===== config.mk =====
export PLATFORM = ihp-sg13g2
export DESIGN_NAME = mmio_gpio_timer_flat
export DESIGN_NICKNAME = d
export VERILOG_FILES = /design/src/rtl/mmio_gpio_timer_if.sv /design/src/rtl/mmio_gpio_timer.sv /design/src/flat_wrapper.sv
export SDC_FILE = /design/constraint.sdc
export NUM_CORES = 1
export LEC_CHECK = 0
export BUFFER_PORTS_ARGS = -buffer_cell sg13g2_buf_2
export CAP_MARGIN = 25
export CORE_MARGIN = 20
export CORE_UTILIZATION = 39
export CTS_CLUSTER_DIAMETER = 120
export DETAILED_ROUTE_END_ITERATION = 10
export SYNTH_ARGS = -nofsm -noshare
export SYNTH_HDL_FRONTEND = slang
export SYNTH_SLANG_ARGS = --single-unit

===== constraint.sdc =====
create_clock -name i_clk -period 11.8 [get_ports i_clk]
set_input_delay 2.36 -clock i_clk [delete_from_list [all_inputs] [get_ports i_clk]]
set_output_delay 2.36 -clock i_clk [all_outputs]
set_load 0.03 [all_outputs]

===== src/rtl/mmio_gpio_timer_if.sv =====
// Word-addressed MMIO bus between the CPU data-bus decode and the GPIO/timer block.
interface mmio_gpio_timer_if #(
    parameter int ADDR_WIDTH = 26
);
    logic [ADDR_WIDTH-1:0] i_addr;
    logic [31:0]           i_data;
    logic [3:0]            i_byte_we;
    logic                  i_read_en;
    logic [31:0]           o_data;

    modport master (
        output i_addr,
        output i_data,
        output i_byte_we,
        output i_read_en,
        input  o_data
    );

    modport slave (
        input  i_addr,
        input  i_data,
        input  i_byte_we,
        input  i_read_en,
        output o_data
    );
endinterface


===== src/rtl/mmio_gpio_timer.sv =====
// GPIO with per-pin output enable and sticky rising-edge flags, a prescaled
// 32-bit tick counter, and NUM_CMP compare channels (one-shot or periodic).
// All event flags are combined into one level interrupt.
module mmio_gpio_timer #(
    parameter int ADDR_WIDTH = 26,
    parameter int GPIO_WIDTH = 32,
    parameter int NUM_CMP    = 2,
    parameter int CLK_FREQ   = 25000000,
    parameter int TICK_HZ    = 1000
) (
    input  logic                  i_clk,
    input  logic                  i_rst,
    mmio_gpio_timer_if.slave      bus,
    output logic [GPIO_WIDTH-1:0] o_gpio_out,
    output logic [GPIO_WIDTH-1:0] o_gpio_oe,
    input  logic [GPIO_WIDTH-1:0] i_gpio_in,
    output logic                  o_irq
);

    localparam int CLKS_PER_TICK = CLK_FREQ / TICK_HZ;
    localparam int PRE_W         = (CLKS_PER_TICK > 1) ? $clog2(CLKS_PER_TICK) : 1;
    localparam logic [PRE_W-1:0] PRE_LAST = PRE_W'(CLKS_PER_TICK - 1);

    localparam logic [ADDR_WIDTH-1:0] A_GPIO_OUT = ADDR_WIDTH'(0);
    localparam logic [ADDR_WIDTH-1:0] A_GPIO_IN  = ADDR_WIDTH'(1);
    localparam logic [ADDR_WIDTH-1:0] A_GPIO_OE  = ADDR_WIDTH'(2);
    localparam logic [ADDR_WIDTH-1:0] A_RISE     = ADDR_WIDTH'(3);
    localparam logic [ADDR_WIDTH-1:0] A_RISE_IE  = ADDR_WIDTH'(4);
    localparam logic [ADDR_WIDTH-1:0] A_TICK     = ADDR_WIDTH'(5);
    localparam logic [ADDR_WIDTH-1:0] A_CMP_STAT = ADDR_WIDTH'(6);
    localparam logic [ADDR_WIDTH-1:0] A_CMP_IE   = ADDR_WIDTH'(7);

    // Parameter legality is checked at elaboration so a bad build never links.
    generate
        if (CLKS_PER_TICK < 1) begin : g_bad_tick
            $error("mmio_gpio_timer: CLK_FREQ/TICK_HZ must be >= 1");
        end
        if (GPIO_WIDTH < 1 || GPIO_WIDTH > 32) begin : g_bad_gpio
            $error("mmio_gpio_timer: GPIO_WIDTH must be 1..32");
        end
        if (NUM_CMP < 1 || NUM_CMP > 8) begin : g_bad_cmp
            $error("mmio_gpio_timer: NUM_CMP must be 1..8");
        end
    endgenerate

    function automatic logic [31:0] f_merge(input logic [31:0] old_val,
                                            input logic [31:0] new_val,
                                            input logic [31:0] mask);
        return (old_val & ~mask) | (new_val & mask);
    endfunction

    logic [GPIO_WIDTH-1:0] r_gpio_out, r_gpio_oe, r_rise, r_rise_ie;
    logic [GPIO_WIDTH-1:0] r_s1, r_s2, r_s3;
    logic [PRE_W-1:0]      r_pre;
    logic [31:0]           r_tick;
    logic [NUM_CMP-1:0]    r_cmp_stat, r_cmp_ie, r_cmp_en, r_cmp_prd;
    logic [31:0]           r_cmp_val [NUM_CMP];
    logic [31:0]           r_cmp_per [NUM_CMP];
    logic [31:0]           r_rdata;

    logic [31:0]        w_mask, w_clr, w_rd, w_tick_nxt;
    logic               w_wr, w_tick_inc;
    logic [NUM_CMP-1:0] w_sel_val, w_sel_per, w_sel_ctl, w_match;

    assign w_wr       = |bus.i_byte_we;
    assign w_mask     = {{8{bus.i_byte_we[3]}}, {8{bus.i_byte_we[2]}},
                         {8{bus.i_byte_we[1]}}, {8{bus.i_byte_we[0]}}};
    assign w_clr      = bus.i_data & w_mask;
    assign w_tick_inc = (r_pre == PRE_LAST);
    assign w_tick_nxt = r_tick + 32'd1;

    // Per-channel address decode; word 11+4k of each channel group is a hole.
    always_comb begin
        w_sel_val = '0;
        w_sel_per = '0;
        w_sel_ctl = '0;
        for (int k = 0; k < NUM_CMP; k++) begin
            w_sel_val[k] = (bus.i_addr == ADDR_WIDTH'(8 + 4 * k));
            w_sel_per[k] = (bus.i_addr == ADDR_WIDTH'(9 + 4 * k));
            w_sel_ctl[k] = (bus.i_addr == ADDR_WIDTH'(10 + 4 * k));
        end
    end

    // A channel matches on the tick edge when its value equals the new tick.
    always_comb begin
        w_match = '0;
        for (int k = 0; k < NUM_CMP; k++) begin
            w_match[k] = w_tick_inc && r_cmp_en[k] && (r_cmp_val[k] == w_tick_nxt);
        end
    end

    // Read multiplexer over the current (pre-write) register contents.
    always_comb begin
        w_rd = 32'd0;
        case (bus.i_addr)
            A_GPIO_OUT: w_rd = 32'(r_gpio_out);
            A_GPIO_IN:  w_rd = 32'(r_s2);
            A_GPIO_OE:  w_rd = 32'(r_gpio_oe);
            A_RISE:     w_rd = 32'(r_rise);
            A_RISE_IE:  w_rd = 32'(r_rise_ie);
            A_TICK:     w_rd = r_tick;
            A_CMP_STAT: w_rd = 32'(r_cmp_stat);
            A_CMP_IE:   w_rd = 32'(r_cmp_ie);
            default:    w_rd = 32'd0;
        endcase
        for (int k = 0; k < NUM_CMP; k++) begin
            if (w_sel_val[k]) w_rd = r_cmp_val[k];
            if (w_sel_per[k]) w_rd = r_cmp_per[k];
            if (w_sel_ctl[k]) w_rd = {30'd0, r_cmp_prd[k], r_cmp_en[k]};
        end
    end

    // Registered read port: addressed value on a strobe, zero otherwise.
    always_ff @(posedge i_clk or posedge i_rst) begin
        if (i_rst) r_rdata <= 32'd0;
        else       r_rdata <= bus.i_read_en ? w_rd : 32'd0;
    end

    // GPIO software-owned registers with byte-lane writes.
    always_ff @(posedge i_clk or posedge i_rst) begin
        if (i_rst) begin
            r_gpio_out <= '0;
            r_gpio_oe  <= '0;
            r_rise_ie  <= '0;
        end else if (w_wr) begin
            if (bus.i_addr == A_GPIO_OUT)
                r_gpio_out <= GPIO_WIDTH'(f_merge(32'(r_gpio_out), bus.i_data, w_mask));
            if (bus.i_addr == A_GPIO_OE)
                r_gpio_oe <= GPIO_WIDTH'(f_merge(32'(r_gpio_oe), bus.i_data, w_mask));
            if (bus.i_addr == A_RISE_IE)
                r_rise_ie <= GPIO_WIDTH'(f_merge(32'(r_rise_ie), bus.i_data, w_mask));
        end
    end

    // Two-flop input synchroniser, a third stage for edge detect, sticky rise flags.
    // The hardware set is OR-ed after the clear so a fresh edge wins over W1C.
    always_ff @(posedge i_clk or posedge i_rst) begin
        if (i_rst) begin
            r_s1   <= '0;
            r_s2   <= '0;
            r_s3   <= '0;
            r_rise <= '0;
        end else begin
            r_s1   <= i_gpio_in;
            r_s2   <= r_s1;
            r_s3   <= r_s2;
            r_rise <= (r_rise & ~((w_wr && bus.i_addr == A_RISE) ? GPIO_WIDTH'(w_clr) : '0))
                      | (r_s2 & ~r_s3);
        end
    end

    // Prescaler wraps every CLKS_PER_TICK cycles and advances the tick counter.
    always_ff @(posedge i_clk or posedge i_rst) begin
        if (i_rst) begin
            r_pre  <= '0;
            r_tick <= 32'd0;
        end else if (w_tick_inc) begin
            r_pre  <= '0;
            r_tick <= w_tick_nxt;
        end else begin
            r_pre  <= r_pre + PRE_W'(1);
        end
    end

    // Compare status (match wins over W1C) and interrupt enables.
    always_ff @(posedge i_clk or posedge i_rst) begin
        if (i_rst) begin
            r_cmp_stat <= '0;
            r_cmp_ie   <= '0;
        end else begin
            r_cmp_stat <= (r_cmp_stat & ~((w_wr && bus.i_addr == A_CMP_STAT) ? NUM_CMP'(w_clr) : '0))
                          | w_match;
            if (w_wr && bus.i_addr == A_CMP_IE)
                r_cmp_ie <= NUM_CMP'(f_merge(32'(r_cmp_ie), bus.i_data, w_mask));
        end
    end

    // Channel state: a software write in the match cycle overrides the reload/disable.
    always_ff @(posedge i_clk or posedge i_rst) begin
        if (i_rst) begin
            for (int k = 0; k < NUM_CMP; k++) begin
                r_cmp_val[k] <= 32'd0;
                r_cmp_per[k] <= 32'd0;
            end
            r_cmp_en  <= '0;
            r_cmp_prd <= '0;
        end else begin
            for (int k = 0; k < NUM_CMP; k++) begin
                if (w_wr && w_sel_val[k])
                    r_cmp_val[k] <= f_merge(r_cmp_val[k], bus.i_data, w_mask);
                else if (w_match[k] && r_cmp_prd[k])
                    r_cmp_val[k] <= r_cmp_val[k] + r_cmp_per[k];

                if (w_wr && w_sel_per[k])
                    r_cmp_per[k] <= f_merge(r_cmp_per[k], bus.i_data, w_mask);

                if (w_wr && w_sel_ctl[k] && bus.i_byte_we[0]) begin
                    r_cmp_en[k]  <= bus.i_data[0];
                    r_cmp_prd[k] <= bus.i_data[1];
                end else if (w_match[k] && !r_cmp_prd[k]) begin
                    r_cmp_en[k]  <= 1'b0;
                end
            end
        end
    end

    assign bus.o_data = r_rdata;
    assign o_gpio_out = r_gpio_out;
    assign o_gpio_oe  = r_gpio_oe;
    assign o_irq      = (|(r_rise & r_rise_ie)) | (|(r_cmp_stat & r_cmp_ie));

endmodule

===== src/flat_wrapper.sv =====
// flat-port wrapper written by rule: the top's interface ports become plain ports
module mmio_gpio_timer_flat 
#(
    parameter int ADDR_WIDTH = 26,
    parameter int GPIO_WIDTH = 32,
    parameter int NUM_CMP    = 2,
    parameter int CLK_FREQ   = 25000000,
    parameter int TICK_HZ    = 1000
)
  (i_clk, i_rst, o_gpio_out, o_gpio_oe, i_gpio_in, o_irq, bus_i_addr, bus_i_data, bus_i_byte_we, bus_i_read_en, bus_o_data);
  mmio_gpio_timer_if #(.ADDR_WIDTH(ADDR_WIDTH)) bus_i ();
  input  logic i_clk;
  input  logic i_rst;
  output logic [GPIO_WIDTH-1:0] o_gpio_out;
  output logic [GPIO_WIDTH-1:0] o_gpio_oe;
  input  logic [GPIO_WIDTH-1:0] i_gpio_in;
  output logic o_irq;
  input wire logic [$bits(bus_i.i_addr)-1:0] bus_i_addr;
  input wire logic [$bits(bus_i.i_data)-1:0] bus_i_data;
  input wire logic [$bits(bus_i.i_byte_we)-1:0] bus_i_byte_we;
  input wire logic [$bits(bus_i.i_read_en)-1:0] bus_i_read_en;
  output wire logic [$bits(bus_i.o_data)-1:0] bus_o_data;
  assign bus_i.i_addr = bus_i_addr;
  assign bus_i.i_data = bus_i_data;
  assign bus_i.i_byte_we = bus_i_byte_we;
  assign bus_i.i_read_en = bus_i_read_en;
  assign bus_o_data = bus_i.o_data;
  mmio_gpio_timer #(.ADDR_WIDTH(ADDR_WIDTH), .GPIO_WIDTH(GPIO_WIDTH), .NUM_CMP(NUM_CMP), .CLK_FREQ(CLK_FREQ), .TICK_HZ(TICK_HZ)) u_core (.i_clk(i_clk), .i_rst(i_rst), .bus(bus_i), .o_gpio_out(o_gpio_out), .o_gpio_oe(o_gpio_oe), .i_gpio_in(i_gpio_in), .o_irq(o_irq));
endmodule

Word-level counts from Yosys, hierarchy flattened. Index checks and enable logic that the tools add are counted.

$add $sub $neg: 4. Eq/ne operators: 16. Multiplexer cells: 19. Bitwise operators: 29. Reductions and logical operators: 32.

Operator list (count): two-way mux 32 bit (12); AND 32 bit (11); OR 32 bit (8); case mux 32 bit (8 select lines) (1); == test 26 x 4 -> 1 bit (second input constant) (6); == test 26 x 3 -> 1 bit (second input constant) (4); NOT 32 bit (3); adder 32 bit (2); == test 32 bit (2); == test 26 x 2 -> 1 bit (second input constant) (2); adder 32 x 1 -> 32 bit (second input constant) (1); OR reduction 32 bit (1); == test 26 x 1 -> 1 bit (second input constant) (1); logical NOT 26 bit (1); logical AND 1 bit (19); adder 15 x 1 -> 15 bit (second input constant) (1); == test 15 bit (second input constant) (1); two-way mux 15 bit (1); nonzero test 2 bit (4); AND 2 bit (3); AND reduction 2 bit (3); two-way mux 1 bit (4); OR 2 bit (2); OR reduction 4 bit (1); other kinds (5) (6).

Bits in registers: 439. Bits of input ports: 97. Logic and storage cells: 120.

Depth between registers and ports, before layout. Gate-level depths: netlist of the first run.

Word-level depth: 9. Depth in mapped cells: 19.

Least setup slack after synthesis of the first run. Ideal clock, no wire load.

Path type: input to register. Start point: input bus_i_addr[9]. End point: register u_core.r_cmp_val[61] (netlist bit). Setup time: 0.127 ns. Arrival time: 3.865 ns. Data required time: 11.673 ns. Slack: 7.809 ns. Stages on the path: 15. Buffers on the path: 5. Cells stage by stage: nor4_1 nand3_1 nor3_1 and2_1 buf_1 nand2b_1 buf_1 nand2_1 nor4_2 nand3_1 buf_4 buf_8 buf_4 mux2_1 o21ai_1.

Cells in the longest elaborated chain, start to end: 3.

Ends and longest elaborated chain: from (decl) (line flat_wrapper.sv:18) `input wire logic [$bits(bus_i.i_addr)-1:0] bus_i_addr;`; == test 26 x 4 -> 1 bit * (line mmio_gpio_timer.sv:78) `w_sel_val[k] = (bus.i_addr == ADDR_WIDTH'(8 + 4 * k));`; logical AND 1 bit * (line mmio_gpio_timer.sv:189) `if (w_wr && w_sel_val[k])`; two-way mux 32 bit or nonzero test 2 bit (tied branches); to (signal, indexed assignment) (line mmio_gpio_timer.sv:190) `r_cmp_val[k] <= f_merge(r_cmp_val[k], bus.i_data, w_mask);`; to (signal, indexed assignment) (line mmio_gpio_timer.sv:192) `r_cmp_val[k] <= r_cmp_val[k] + r_cmp_per[k];`; to (decl) (line mmio_gpio_timer.sv:57) `logic [31:0] r_cmp_val [NUM_CMP];`.

Every way passes the cells marked *; elsewhere a longest branch is shown, timed or not. A chain may end at the register's enable or synchronous reset.

Final worst setup path of the first run.
Start point: input bus_i_addr[10]. End point: register u_core.r_cmp_val[25] (netlist bit).

The elaborated chain is that of the path after synthesis.

==> summary.txt, run 1 <==
Global route
  – Grt total ovfl: 0
  – Global-route wire length before repair: 165000 microns
  – Gr usage total: 10.1%
  – Vias in the first global route: 20879
  – Pin count of the biggest net entering global routing: 9
  – Initial antenna violation count: 0

Timing
  – Fmax: 212 MHz
  – Finish-stage setup viols: 0
  – Final Critical Period: 4710 ps
  – Clk_skew: 7.22 ps
  – Setup TNS: 0 ps
  – Crit share post-route: 40.0%
  – RSZ-0062 raised after global routing: false
  – Worst Tran Pin Value: 848 ps
  – Pins over their fanout limit: 0
  – Slew Limit Fails: 0
  – Slew HR: 66.2%
  – Fin. Hold Viols: 0

Cells and area
  – # diodes: 0
  – Layout fillers: 6770
  – Share of cells above drive strength 1: 9.33%
  – Non-Filler Instances: 2989
  – Final-stage net count: 3086
  – Area Overhead vs Synth: 7.61%

Drt
  – Via Count: 21537
  – Metal2 wire length: 51800 microns
  – Routed WL: 115000 microns
  – Metal4 routed WL: 7480 microns
  – Wire per inst: 38.4 microns
  – Residual DRC: 0
  – Routed wl Metal3: 54900 microns
  – Detail Route Antenna Nets: 0
  – Pre-Repair DR Iteration Count: 5
  – Vias/cell: 7.21
  – DR iter-0 viols: 1470

Power and ir drop
  – Peak supply drop: 2.68 mV
  – Leakage: 4290 nW
  – Reg power frac: 59.9%
  – Internal: 2.83 mW
  – Clock power frac: 38.1%
  – Sw frac: 15.1%
  – Combinational power share: 2.0%
  – Switching pwr: 0.505 mW
  – Pwr/cell area: 69.6 mW/mm^2

Floorplanning
  – I/O Pins: 194
  – Num rows: 88
  – Starting Density: 39.7%
  – Die area: 0.143 sq mm
  – Core ar.: 0.112 sq mm
  – Die extent in x: 378 microns
  – Die Span Y: 378 microns
  – Tap cells: 0

Synthesis
  – Number of synthesized register bits: 439
  – Mapped Nets: 2952
  – Post-synthesis cell type count: 37
  – Synth top area share: 48.2%
  – Register area share after synthesis: 48.2%
  – Post-Syn Instances: 2855
  – Ys Warns: 1
  – Synthesized cell area: 0.0446 sq mm
  – Synth top area cells: dfrbpq_1 48%, o21ai_1 6.4%, a22oi_1 5.5%
  – Syn_area_per_cell: 15.6 sq um
  – Biggest area consumer among synthesized cells: dfrbpq_1

Setup path
  – Worst Path Max Fanout: 8
  – CP Class: in -> reg
  – Arr. time, crit path: 4880 ps
  – Setup crit end kind: flip-flop
  – Startpoint Class: input pin
  – Crit path required time: 11960 ps

Clock tree
  – CTS Buf Count: 65
  – Clock root buffer: buf_16
  – Maximum clock insertion buffer count: 3
  – CTS H-tree depth: 3
  – Clock-pin slew on the worst setup and hold paths: 30 ps
  – Post-CTS Resized: 0
  – # clock sinks: 439
  – CTS tree: built
  – Cts hold-fix bufs: 0
  – Post-CTS setup-driven buffer insertion count: 0
  – Worst skew pair latency: 290 ps

Run
  – Max-Cap Viols: 0

Hold path
  – Min-Delay Path Class: reg -> reg

Placement
  – Dpl cells: 2922
  – DP Wirelength: 92100 microns
  – Port bufs: 193
  – Routability cong.: 0.558

Status
  – Status: finished clean
stage by stage:
| stage | instance area (sq um) | util (%) | power (mW) | hold slack, ps | setup slack (ps) |
|---|---|---|---|---|---|
| 3_5_place_dp | 45000 | 40.0 | 2.08 | 184 | 6890 |
| 5_1_grt | 48000 | 42.7 | 3.40 | 188 | 6880 |
| 6_report | 48000 | 42.7 | 3.34 | 188 | 7090 |
| 4_1_cts | 48000 | 42.7 | 3.34 | 165 | 7230 |
| 3_3_place_gp | 45000 | 40.0 | 2.08 | 184 | 6920 |
| 2_1_floorplan | 44600 | - | 2.09 | 184 | 1850 |
cell usage after synthesis, drive strengths merged:
master and number:
dfrbpq 439, buf 352, o21ai 314, nand2 302, a22oi 226, inv 162, nor2 153, xnor2 123
and2 116, a21oi 91, nor3 77, nand4 65, nand3 55, mux2 53, nor4 51, a221oi 45
xor2 41, a21o 39, nand2b 32, or2 30, nor2b 29, or3 16, and3 14, and4 14
nand3b 10, or4 6
registers in the layout, indices dropped and copies added (netlist names), 15 cells and up:
register	count
u_core.o_gpio_oe	32
u_core.r_rise	32
u_core.r_s2	32
u_core.r_rise_ie	32
u_core.o_gpio_out	32
u_core.bus.o_data	32
u_core.r_pre	15
u_core.r_cmp_per	64
u_core.r_s3	32
u_core.r_s1	32
u_core.r_cmp_val	64
u_core.r_tick	32
critical path: stages:
cell and delay [ps]:
buf_2 60, nor4_1 230, nand3_1 150, nor3_1 290, and2_1 280, nor2b_1 480, nor3_2 270, buf_1 210
buf_1 220, mux2_1 180, a21o_1 120, o21ai_1 30
area by class of cell:
cell class | instances | area [sq um] | share of cell area [%]
flip-flops and latches | 439 | 21500 | 44.8
multi-input cells | 1902 | 19200 | 40.0
repair buffers | 419 | 3390 | 7.07
clock buffers | 67 | 3020 | 6.29
inverters | 162 | 884 | 1.84
power groups by stage:
stage	sequential, mW	combinational, mW	clock, mW
2_1_floorplan	2.06	0.0339	0
3_3_place_gp	2.01	0.0674	0
3_5_place_dp	2.01	0.0677	0
4_1_cts	2.00	0.0679	1.27
5_1_grt	2.00	0.0741	1.32
6_report	2.00	0.0679	1.27
kinds of logic (layout without fill, tap and decap cells):
logic type / after synthesis / in the layout / synth area share (%)
simple gates: 970 / 970 / 19.2
compound gates: 715 / 715 / 16.3
buf+inv: 514 / 648 / 8.74
flops: 439 / 439 / 48.2
xor+xnor: 164 / 164 / 5.34
mux: 53 / 53 / 2.16
placed cells by master, fill, tap and decap left out, types with 39 or more instances in the layout:
master    count
a221oi_1     45
a21oi_1      90
buf_16       66
buf_2       193
xnor2_1     123
and2_1      116
nand3_1      55
dfrbpq_1    439
a21o_1       39
buf_1       226
nand2_1     300
inv_1       161
nor3_1       72
nand4_1      65
nor4_1       45
xor2_1       41
o21ai_1     314
nor2_1      151
mux2_1       53
a22oi_1     226
final timing paths:
kind	endpoint	cells past startpoint	slack [ps]	start
min in group asynchronous	u_core.r_s1[17]	3	2620	i_rst
max in group asynchronous	u_core.r_pre[11]	8	7930	i_rst
hold / removal	u_core.r_s2[15]	0	190	u_core.r_s1[15]
setup / recovery	u_core.r_cmp_val[25]	12	7090	bus_i_addr[10]
hold reg to reg	u_core.r_s2[15]	0	190	u_core.r_s1[15]
setup reg to reg	u_core.r_cmp_val[25]	14	7520	u_core.r_tick[3]
metal layers:
metal / vias up / global-route usage, % / part of all wire, %
Metal1: 10390 / - / -
Metal3: 899 / 17.5 / 48
Metal2: 10190 / 22.9 / 45
Metal5: - / 0.171 / 0.61
Metal4: 58 / 0.486 / 6.5
No activity file was read; power rests on OpenSTA's default activity.
==> inputs of run 2 (changes only) <==
--- a/config.mk
+++ b/config.mk
@@ -5,6 +5,7 @@
 export SDC_FILE = /design/constraint.sdc
 export NUM_CORES = 1
 export LEC_CHECK = 0
+export ABC_AREA = 1
 export BUFFER_PORTS_ARGS = -buffer_cell sg13g2_buf_2
 export CAP_MARGIN = 25
 export CORE_MARGIN = 20
==> constraint.sdc (replaced) <==
create_clock -name i_clk -period 4.5 [get_ports i_clk]
set_input_delay 0.9 -clock i_clk [delete_from_list [all_inputs] [get_ports i_clk]]
set_output_delay 0.9 -clock i_clk [all_outputs]
set_load 0.03 [all_outputs]
==> summary.txt, run 2 <==
Status
  – Status: finished clean

Global route
  – Vias in the first global route: 20484
  – Global-route wire length before repair: 160000 microns
  – Initial antenna violation count: 0
  – Pin count of the biggest net entering global routing: 9
  – Grt total ovfl: 0
  – Gr usage total: 10.4%

Timing
  – Final Critical Period: 4130 ps
  – Worst Tran Pin Value: 752 ps
  – Setup TNS: 0 ps
  – Fmax: 242 MHz
  – Fin. Hold Viols: 0
  – Setup ws final: 368 ps
  – Crit share post-route: 91.8%
  – Finish-stage setup viols: 0
  – WHS: 188 ps
  – Slew Limit Fails: 0
  – RSZ-0062 raised after global routing: false
  – Pins over their fanout limit: 0
  – Slew HR: 70.0%
  – Clk_skew: 9.40 ps

Hold path
  – Min-Delay Path Class: reg -> reg

Synthesis
  – Register area share after synthesis: 51.2%
  – Ys Warns: 1
  – Synth top area share: 51.2%
  – Most frequent cell after synthesis: nand2_1
  – Post-synthesis cell type count: 34
  – Number of synthesized register bits: 439
  – Syn_area_per_cell: 14.4 sq um
  – Synth top area cells: dfrbpq_1 51%, nand2_1 11%, o21ai_1 7.3%
  – Synth cell count leaders: 614 x nand2_1, 439 x dfrbpq_1, 358 x inv_1
  – Mapped Nets: 3007
  – Dominant synthesized flop cell: dfrbpq_1
  – Synthesized cell area: 0.0420 sq mm
  – Post-Syn Instances: 2910
  – Biggest area consumer among synthesized cells: dfrbpq_1

Setup path
  – CP peak stage delay: 210 ps
  – CP max-delay cell: dfrbpq_1
  – Crit path required time: 4670 ps
  – Setup crit end kind: flip-flop
  – WP buf/inv: 6
  – Most frequent cell on the critical path: nor2_2
  – Kind of cell adding the most delay to the critical path: simple AND/OR/NAND/NOR gates
  – Worst Path Max Fanout: 8
  – Startpoint Class: flip-flop
  – Arr. time, crit path: 4300 ps
  – CP Class: reg -> reg

Floorplanning
  – I/O Pins: 194
  – Die extent in x: 368 microns
  – Die area: 0.136 sq mm
  – Tap cells: 0
  – Die Span Y: 368 microns
  – Core ar.: 0.107 sq mm
  – Num rows: 86
  – Starting Density: 39.4%

Power and ir drop
  – Leakage: 3990 nW
  – Pwr/cell area: 186 mW/mm^2
  – Total Power: 8.67 mW
  – Peak supply drop: 5.57 mV

Drt
  – Wire per inst: 35.4 microns
  – DR iter-0 viols: 1517
  – Vias/cell: 6.72
  – Pre-Repair DR Iteration Count: 5
  – Via Count: 21305
  – Residual DRC: 0
  – Detail Route Antenna Nets: 0
  – Routed WL: 112000 microns

Clock tree
  – Clock-pin slew on the worst setup and hold paths: 30 ps
  – Cts hold-fix bufs: 0
  – # clock sinks: 439
  – Clock root buffer: buf_16
  – Worst skew pair latency: 300 ps
  – CTS Buf Count: 65
  – Maximum clock insertion buffer count: 3
  – CTS tree: built
  – CTS H-tree depth: 3

Cells and area
  – Final instance area: 0.0467 sq mm
  – Most common cell after layout, fill and taps aside: nand2_1
  – # diodes: 0
  – Most frequent cells in the layout: 614 x nand2_1, 439 x dfrbpq_1, 359 x inv_1, 338 x o21ai_1, 205 x buf_2
  – Area Overhead vs Synth: 11.1%
  – Final-stage net count: 3266
  – Share of cells above drive strength 1: 9.68%
  – Largest registers: u_core.r_cmp_per: 64 flops, u_core.r_cmp_val: 64 flops

Placement
  – Port bufs: 193
  – DP Wirelength: 90000 microns
  – Placed cell area: 0.0436 sq mm
  – Setup slack at placement: 306 ps
  – Routability cong.: 0.580

Run
  – Max-Cap Viols: 0
## run 2: through the flow
stage,instances,util (%)
2_1_floorplan,2910,-
3_3_place_gp,3095,40.9
3_5_place_dp,3095,40.9
4_1_cts,3164,43.7
5_1_grt,3171,43.8
6_report,3171,43.8
## run 2: routing by layer
metal	routed length, microns	up-vias	track usage (%)	part of all wire, %
Metal5	1020	-	0.257	0.90
Metal2	49400	10044	22.8	44
Metal4	6780	43	0.446	6.0
Metal1	-	10369	-	-
Metal3	54900	849	18.6	49
## run 2: final timing paths
kind,from,endpoint,slack (ps),cells past startpoint
hold reg to reg,u_core.r_s1[11],u_core.r_s2[11],190,0
setup reg to reg,u_core.r_tick[3],u_core.r_cmp_val[43],370,38
setup / recovery,u_core.r_tick[3],u_core.r_cmp_val[43],370,38
hold / removal,u_core.r_s1[11],u_core.r_s2[11],190,0
min in group asynchronous,i_rst,u_core.r_s1[8],850,2
max in group asynchronous,i_rst,u_core.bus.o_data[20],2530,7
## run 2: what timing repair did
item | 4_1_cts | 5_1_grt
gates resized for setup | 0 | 5
setup buffers | 0 | 7
setup endpoints to repair | 0 | 32
## run 2: layout make-up
cell class	instances	area, sq um
sequential	439	21500
clock buffer	66	2970
inverter	363	1990
fill	6485	59900
timing repair buffer	401	3310
clock inverter	3	21.8
multi-input combinational	1899	16900
## run 2: report_power, final
part	switching [mW]	total, mW	internal [mW]
Combinational	0.113	0.152	0.0383
Sequential	0.0134	5.24	5.22
Clock	1.16	3.28	2.12
## run 2: logic make-up after synthesis
group	count (synthesis)	share of synthesized area (%)
compound gates	651	15.0
xor+xnor	64	2.21
buf+inv	572	8.67
flops	439	51.2
mux	1	0.0432
simple gates	1183	23.0
## run 2: worst register-to-register path, delay by kind of cell, from the launching register on
family	cells	stage delay (ps)
buf+inv	6	600
simple gates	29	2920
flops	1	210
compound gates	2	120
xor+xnor	1	140
